### src/rtl/control_unit.sv
// Instruction sequencer for the 4-bit CPU: latches the fetched instruction and
// steps FETCH/DECODE/EXECUTE, producing PC, ALU, accumulator and RAM strobes.
//
//   state   | meaning
//   --------+------------------------------------------------------
//   FETCH   | wait for run; on run latch instr into IR, bump PC
//   DECODE  | no strobes; pick EXECUTE, or HALT for opcode F
//   EXECUTE | one-cycle strobes for the opcode in IR
//   HALT    | absorbing, halted=1; left only through reset
module control_unit (
  input  logic       clk,
  input  logic       reset,
  input  logic       run,
  input  logic [7:0] instr,
  input  logic       zero_flag,
  input  logic       carry_flag,
  output logic       pc_inc,
  output logic       pc_load,
  output logic [3:0] pc_in,
  output logic [3:0] operand,
  output logic [2:0] alu_op,
  output logic       acc_load,
  output logic       mem_we,
  output logic       halted,
  output logic [1:0] state
);

  typedef enum logic [1:0] {
    S_FETCH   = 2'b00,
    S_DECODE  = 2'b01,
    S_EXECUTE = 2'b10,
    S_HALT    = 2'b11
  } state_t;

  state_t     state_q, state_d;
  logic [7:0] ir_q, ir_d;

  always_ff @(posedge clk) begin
    if (reset) begin
      state_q <= S_FETCH;
      ir_q    <= 8'h00;
    end else begin
      state_q <= state_d;
      ir_q    <= ir_d;
    end
  end

  always_comb begin
    state_d  = state_q;
    ir_d     = ir_q;
    pc_inc   = 1'b0;
    pc_load  = 1'b0;
    alu_op   = 3'b000;
    acc_load = 1'b0;
    mem_we   = 1'b0;

    unique case (state_q)
      S_FETCH: begin
        if (run) begin
          ir_d    = instr;
          pc_inc  = 1'b1;
          state_d = S_DECODE;
        end
      end
      S_DECODE: begin
        state_d = (ir_q[7:4] == 4'hF) ? S_HALT : S_EXECUTE;
      end
      S_EXECUTE: begin
        state_d = S_FETCH;
        case (ir_q[7:4])
          4'h1: begin acc_load = 1'b1; alu_op = 3'b000; end
          4'h2: begin acc_load = 1'b1; alu_op = 3'b001; end
          4'h3: begin acc_load = 1'b1; alu_op = 3'b010; end
          4'h4: begin acc_load = 1'b1; alu_op = 3'b011; end
          4'h5: begin acc_load = 1'b1; alu_op = 3'b100; end
          4'h6: begin acc_load = 1'b1; alu_op = 3'b101; end
          4'h7: begin acc_load = 1'b1; alu_op = 3'b110; end
          4'h8: mem_we  = 1'b1;
          4'h9: pc_load = 1'b1;
          4'hA: pc_load = zero_flag;
          4'hB: pc_load = carry_flag;
          default: ;
        endcase
      end
      S_HALT: ;
      default: state_d = S_FETCH;
    endcase

    // Reset suppresses strobes combinationally so a reset landing on
    // EXECUTE cannot commit that instruction's side effects.
    if (reset) begin
      pc_inc   = 1'b0;
      pc_load  = 1'b0;
      alu_op   = 3'b000;
      acc_load = 1'b0;
      mem_we   = 1'b0;
    end
  end

  assign pc_in   = ir_q[3:0];
  assign operand = ir_q[3:0];
  assign halted  = (state_q == S_HALT);
  assign state   = state_q;

endmodule

### config.mk
export PLATFORM = asap7
export DESIGN_NAME = control_unit
export DESIGN_NICKNAME = d
export VERILOG_FILES = /design/src/rtl/control_unit.sv
export SDC_FILE = /design/constraint.sdc
export NUM_CORES = 1
export LEC_CHECK = 0
export ABC_CLOCK_PERIOD_IN_PS = 390
export BUFFER_PORTS_ARGS = -buffer_cell BUFx2_ASAP7_75t_R
export CORE_UTILIZATION = 49
export CORNER = BC
export DETAILED_ROUTE_END_ITERATION = 7
export PLACE_DENSITY = 0.83
export SYNTH_ARGS = -nofsm -noshare
export SYNTH_HDL_FRONTEND = slang
export SYNTH_SLANG_ARGS = --single-unit
export TNS_END_PERCENT = 20
### constraint.sdc
# times in ps, capacitances in fF
create_clock -name clk -period 390 [get_ports clk]
set_clock_uncertainty 20 [all_clocks]
set_input_delay 39 -clock clk [delete_from_list [all_inputs] [get_ports clk]]
set_output_delay 39 -clock clk [all_outputs]
set_load 2 [all_outputs]
==> results.cfg, run 1 <==
[placement]
placed_area_sq_um = 10.4
dp.cells = 118
globalplace.congestion = 0.488
place_ws_ps = 185
port_buffers = 30
hpwl_microns = 121

[global_route]
grt_max_degree = 17
grt_use_total = 0.0559
grt_overflow_total = 0
grt_pass1_vias = 667
grt_first_pass_wirelength_microns = 255

[floorplan]
ios = 31
die-height_microns = 6.14
core_sq_um = 16.6
die_w_microns = 6.14
start_util = 0.506
rows = 15
die-area_sq_um = 37.7

[worst_hold_path]
hp-class = in -> reg

[timing]
final-max-slew-violation-count = 0
fin_ws_ps = 158
min_period_ps = 232
fin_setup_tns_ps = 0
final.period_utilization = 0.595
timing.slew.headroom = 0.795
clock.fmax_mhz = 4310
finalHoldViolations = 0
fin_hold_ws_ps = 7.00
rsz0062_at_grt = no
tightestPinTransition_ps = 65.7
final-setup-viol-count = 0

[run_status]
status = finished, final reports clean

[cells_and_area]
area_growth_pct = 28.2
post-route-util = 0.649
finalNonFillerCells = 123
drive_gt1_frac = 0.570
finalInstanceArea_sq_um = 10.8
final_cell_mix = BUFx2 (34), INVx1 (11), DFFHQNx1 (10)
final_common_cell = BUFx2
num_antenna_cells = 0
fin_nets = 107

[route]
routed_wl_microns = 152
wl_m4_microns = 20
vias = 660
wl_m3_microns = 67
routed.top_layer = M5
wl_m2_microns = 50
drtIter0Drc = 6
via_per_inst = 5.37
wire_per_inst_microns = 1.24
drt_first_pass_iters = 4
ant_nets = 0
drc = 0

[synthesis]
ys.warnings.count = 1
yosysTopAreaCellShare = 0.347
syn-num-nets = 84
yosysTopAreaCell = DFFHQNx1
synth-seq-cells = 10
seq_area_frac_synth = 0.347
syn_inst = 71
synth_area_sq_um = 8.41
ys_types = 16
synth_area_per_cell_sq_um = 0.118
synth.area.top_cells = DFFHQNx1 (35%), OA211x2 (12%), BUFx2 (9.5%)

[power_and_ir_drop]
leakage_nw = 6.30
pwr-share-clk = 0.307
p_seq_frac = 0.474
p_int_mw = 0.0706
swShare = 0.294
power_mw = 0.100
powerDensity_nw_per_um2 = 9270
p_switching_mw = 0.0295
pwr-share-comb = 0.219
ir_worst_vdd_uv = 1940

[job]
maxCapViolations = 0

[critical_path]
cpMaxStageDelayCell = DFFHQNx1
cp.required_ps = 331
crit_family = flip-flops
cp.arrival_ps = 173
cp-start-kind = flop
cp_max_fo = 6
worst_path_largest_cell_delay_ps = 56
cp_num_buf_inv = 2
path_class = reg -> out
endpoint_kind = primary output
crit_chain = INVx1, AND4x2, OA211x2, BUFx2

[cts]
cts_resized = 0
cts_max_path_buffers = 2
cts_tree = built
post-cts-setup-buffers = 0
h-tree-depth = 1
clockRootBuffer = BUFx2
clk_latency_ps = 29
cts.clk_slew.worst_paths_ps = 15
cts-buffers-inserted = 3
cts.sinks = 10
==> power groups by stage <==
stage                     Clock (mW)  Combinational (mW)  Sequential [mW]
after floorplan                    0              0.0211           0.0460
after global placement             0              0.0216           0.0486
after detailed placement           0              0.0219           0.0486
after CTS                     0.0311              0.0221           0.0474
after global routing          0.0324              0.0231           0.0477
final                         0.0307              0.0219           0.0474
==> cells by family after synthesis <==
| logic type | Yosys count | share of synthesized area |
|---|---|---|
| AND/OR/NAND/NOR | 21 | 0.258 |
| AO/OA/AOI/OAI | 16 | 0.208 |
| flip-flops | 10 | 0.347 |
| buffers and inverters | 24 | 0.187 |
==> routing by layer <==
layer,vias to the layer above,track usage
M3,46,0.0955
M5,0,0.0388
M7,-,0
M6,0,0
M2,323,0.109
M1,270,-
M4,21,0.0366
==> registers in the layout, summed over array words and instances, names as in the netlist <==
signal / flops
ir_q: 8
state: 2
==> area by class of cell <==
cell class | instances | area (sq um)
flip-flops and latches | 10 | 2.92
clock buffers | 4 | 0.335
multi-input cells | 37 | 3.92
well taps | 30 | 0.875
fillers | 100 | 5.83
inverters | 11 | 0.481
repair buffers | 31 | 2.26
==> synthesized netlist by cell type <==
cell and instances:
OR4x1 1, AOI21x1 1, OA21x2 4, BUFx6f 2
INVx1 11, AND3x1 2, NOR2x1 4, DFFHQNx1 10
NAND2x1 8, NAND3x2 1, AO21x1 2, AND5x1 1
BUFx2 11, AND4x2 3, OA211x2 9, AND2x2 1
==> what timing repair did <==
action	in CTS	in global routing
endpoints found under the hold margin	2	0
hold buffers	1	0
setup endpoints to repair	0	0
==> worst paths after layout <==
| path | from | to | slack [ps] | depth (start not counted) |
|---|---|---|---|---|
| setup / recovery | state[1] | alu_op[0] | 158 | 4 |
| hold / removal | reset | state[0] | 7 | 3 |
| setup reg to reg | state[0] | ir_q[0] | 222 | 3 |
| hold reg to reg | ir_q[3] | ir_q[3] | 37 | 2 |
==> worst register-to-register path, stage by stage (launching register included) <==
cell and delay [ps]:
DFFHQNx1 62, NAND3x2 46, AO21x1 21, AND2x2 14
(Power assumes the default switching activity.)
==> run 2: changes to the inputs <==
--- a/config.mk
+++ b/config.mk
@@ -5,12 +5,13 @@
 export SDC_FILE = /design/constraint.sdc
 export NUM_CORES = 1
 export LEC_CHECK = 0
-export ABC_CLOCK_PERIOD_IN_PS = 390
+export ABC_AREA = 1
+export ABC_CLOCK_PERIOD_IN_PS = 220
 export BUFFER_PORTS_ARGS = -buffer_cell BUFx2_ASAP7_75t_R
 export CORE_UTILIZATION = 49
 export CORNER = BC
 export DETAILED_ROUTE_END_ITERATION = 7
-export PLACE_DENSITY = 0.83
+export PLACE_DENSITY = 0.79
 export SYNTH_ARGS = -nofsm -noshare
 export SYNTH_HDL_FRONTEND = slang
 export SYNTH_SLANG_ARGS = --single-unit
==> constraint.sdc (replaced) <==
# times in ps, capacitances in fF
create_clock -name clk -period 220 [get_ports clk]
set_clock_uncertainty 20 [all_clocks]
set_input_delay 22 -clock clk [delete_from_list [all_inputs] [get_ports clk]]
set_output_delay 22 -clock clk [all_outputs]
set_load 2 [all_outputs]
==> results.cfg, run 2 <==
[worst_hold_path]
min_from = run
hold_end = state[0]
holdPathStages = 4
hp-class = in -> reg

[cells_and_area]
final_common_cell = BUFx2
fill_cells = 118
num_antenna_cells = 0
area_growth_pct = 34.2
largest_reg_flops = 8
drive_gt1_frac = 0.488
fin_nets = 144
final_cell_mix = BUFx2 (51), NOR2x1 (28), INVx1 (10)
largest_register = ir_q

[job]
maxCapViolations = 0

[timing]
min_period_ps = 212
timing.slew.headroom = 0.766
final-max-slew-violation-count = 0
clock.fmax_mhz = 4720
tightestPinTransition_ps = 74.8
final-setup-viol-count = 0
rsz0062_at_grt = no
final.period_utilization = 0.963
fin_setup_tns_ps = 0
finalHoldViolations = 0
fin_ws_ps = 8.24

[cts]
h-tree-depth = 1
cts-buffers-inserted = 3
clockRootBuffer = BUFx2
cts.sinks = 10
cts_tree = built
cts.clk_slew.worst_paths_ps = 13
cts_max_path_buffers = 2
clk_latency_ps = 29

[placement]
place_ws_ps = 35.0
globalplace.congestion = 0.471
hpwl_microns = 141
port_buffers = 30

[critical_path]
r2r_slack_ps = 59
cp.arrival_ps = 170
cp_max_fo = 6
path_class = reg -> out
worstRegToRegCells = 3
worstSetupStartpoint = state[1]
cp.required_ps = 178
cp-start-kind = flop
crit-reg2reg-capture = ir_q[5]
endpoint_kind = primary output
timing.rr.start = state[1]

[route]
via_per_inst = 4.71
wl_m3_microns = 91
drc = 0
wl_m4_microns = 16
routed_wl_microns = 186
drt_first_pass_iters = 3
vias = 758
drtIter0Drc = 2
ant_nets = 0
wl_m2_microns = 62
wire_per_inst_microns = 1.16

[global_route]
grt_max_degree = 11
grt_use_total = 0.0572
grt_first_pass_wirelength_microns = 315
grt_pass1_vias = 783
grt_overflow_total = 0

[synthesis]
ys_dominant_reg_cell = DFFHQNx1
synth.area.top_cells = DFFHQNx1 (28%), NOR2x1 (23%), OAI21x1 (8.8%)
seq_area_frac_synth = 0.276
synth-seq-cells = 10
yosysTopAreaCell = DFFHQNx1
synth_commonest_cells = NOR2x1 (28), DFFHQNx1 (10), INVx1 (10), BUFx2 (8), OAI21x1 (8)
yosysMostFrequentCell = NOR2x1
synth_area_sq_um = 10.6
ys.warnings.count = 1
syn_inst = 90
synth-simple-area-share = 0.422
ys_types = 20
yosysTopAreaCellShare = 0.276
synthAdderAreaFrac = 0
synth_area_per_cell_sq_um = 0.117
synth_async_sr_flop_share = 0
synth_comb_area_leader = simple AND/OR/NAND/NOR gates
synth_xor_xnor_area_share = 0
synth-compound-area-share = 0.138
syn-num-nets = 103

[run_status]
status = finished, final reports clean

[floorplan]
core_sq_um = 19.8
start_util = 0.533
die-area_sq_um = 44.1
die-height_microns = 6.64
die_w_microns = 6.64
rows = 16
ios = 31

[power_and_ir_drop]
power_mw = 0.202
ir_worst_vdd_uv = 4630
powerDensity_nw_per_um2 = 14200
leakage_nw = 7.94
==> run 2: cell types whose count changed after synthesis, sizes merged, moves of 2 or more <==
cell   change
AND4       -3
OAI21      +8
OA211      -9
OA21       -4
AOI21      +2
NOR2      +26
==> run 2: final cells by class <==
class / count / area (sq um) / share of cell area
clock buffers: 3 / 0.219 / 0.0154
inverters: 12 / 0.685 / 0.0483
multi-input cells: 56 / 5.92 / 0.417
flip-flops and latches: 10 / 2.93 / 0.207
well taps: 32 / 0.933 / 0.0658
repair buffers: 48 / 3.50 / 0.247
==> run 2: kinds of logic after synthesis <==
kind of cell,Yosys count
and+or+nand+nor,43
buffers and inverters,24
DFF,10
AOI/OAI and AO/OA,13
==> run 2: worst max-delay path by stage <==
stage / to / slack, ps / cells after the start
after detailed placement: pc_inc / 35 / 3
after global routing: alu_op[0] / 2 / 4
after global placement: pc_inc / 36 / 3
after CTS: pc_inc / 2 / 3
after floorplan: pc_load / 72 / 4
final: alu_op[0] / 8 / 4
==> run 2: critical path, cell delays in order (launching register included) <==
cell and delay (ps):
DFFHQNx1 68, NOR3x2 27, NAND2x2 18, NOR2x1 9, BUFx2 16
==> run 2: timing repair <==
item | CTS | global route
setup buffers | 0 | 0
setup endpoints to repair | 0 | 6
hold buffers | 18 | 0
endpoints found under the hold margin | 10 | 0
gates resized for setup | 0 | 1
==> run 2: where the power goes <==
part	switching (mW)	internal, mW
registers	0.0108	0.0777
clock network	0.0221	0.0184
logic	0.0400	0.0332
==> run 2: metal layers <==
layer  share of wire  global-route usage  up-vias
M7                 0                   0        -
M6                 0                   0        0
M5             0.081              0.0321        0
M4             0.086              0.0324       20
M3              0.49               0.117       40
M2              0.33              0.0992      360
M1                 -                   -      338
==> run 2: metrics by stage <==
| stage | cell area (sq um) | util | hold WS [ps] | instances |
|---|---|---|---|---|
| 3_5_place_dp | 12.6 | 0.638 | 18.7 | 140 |
| 2_1_floorplan | 10.6 | - | 5.08 | 90 |
| 5_1_grt | 14.2 | 0.715 | 7.47 | 161 |
| 6_report | 14.2 | 0.715 | 7.05 | 161 |
| 4_1_cts | 14.2 | 0.715 | 4.89 | 161 |
| 3_3_place_gp | 12.6 | 0.638 | 18.5 | 140 |
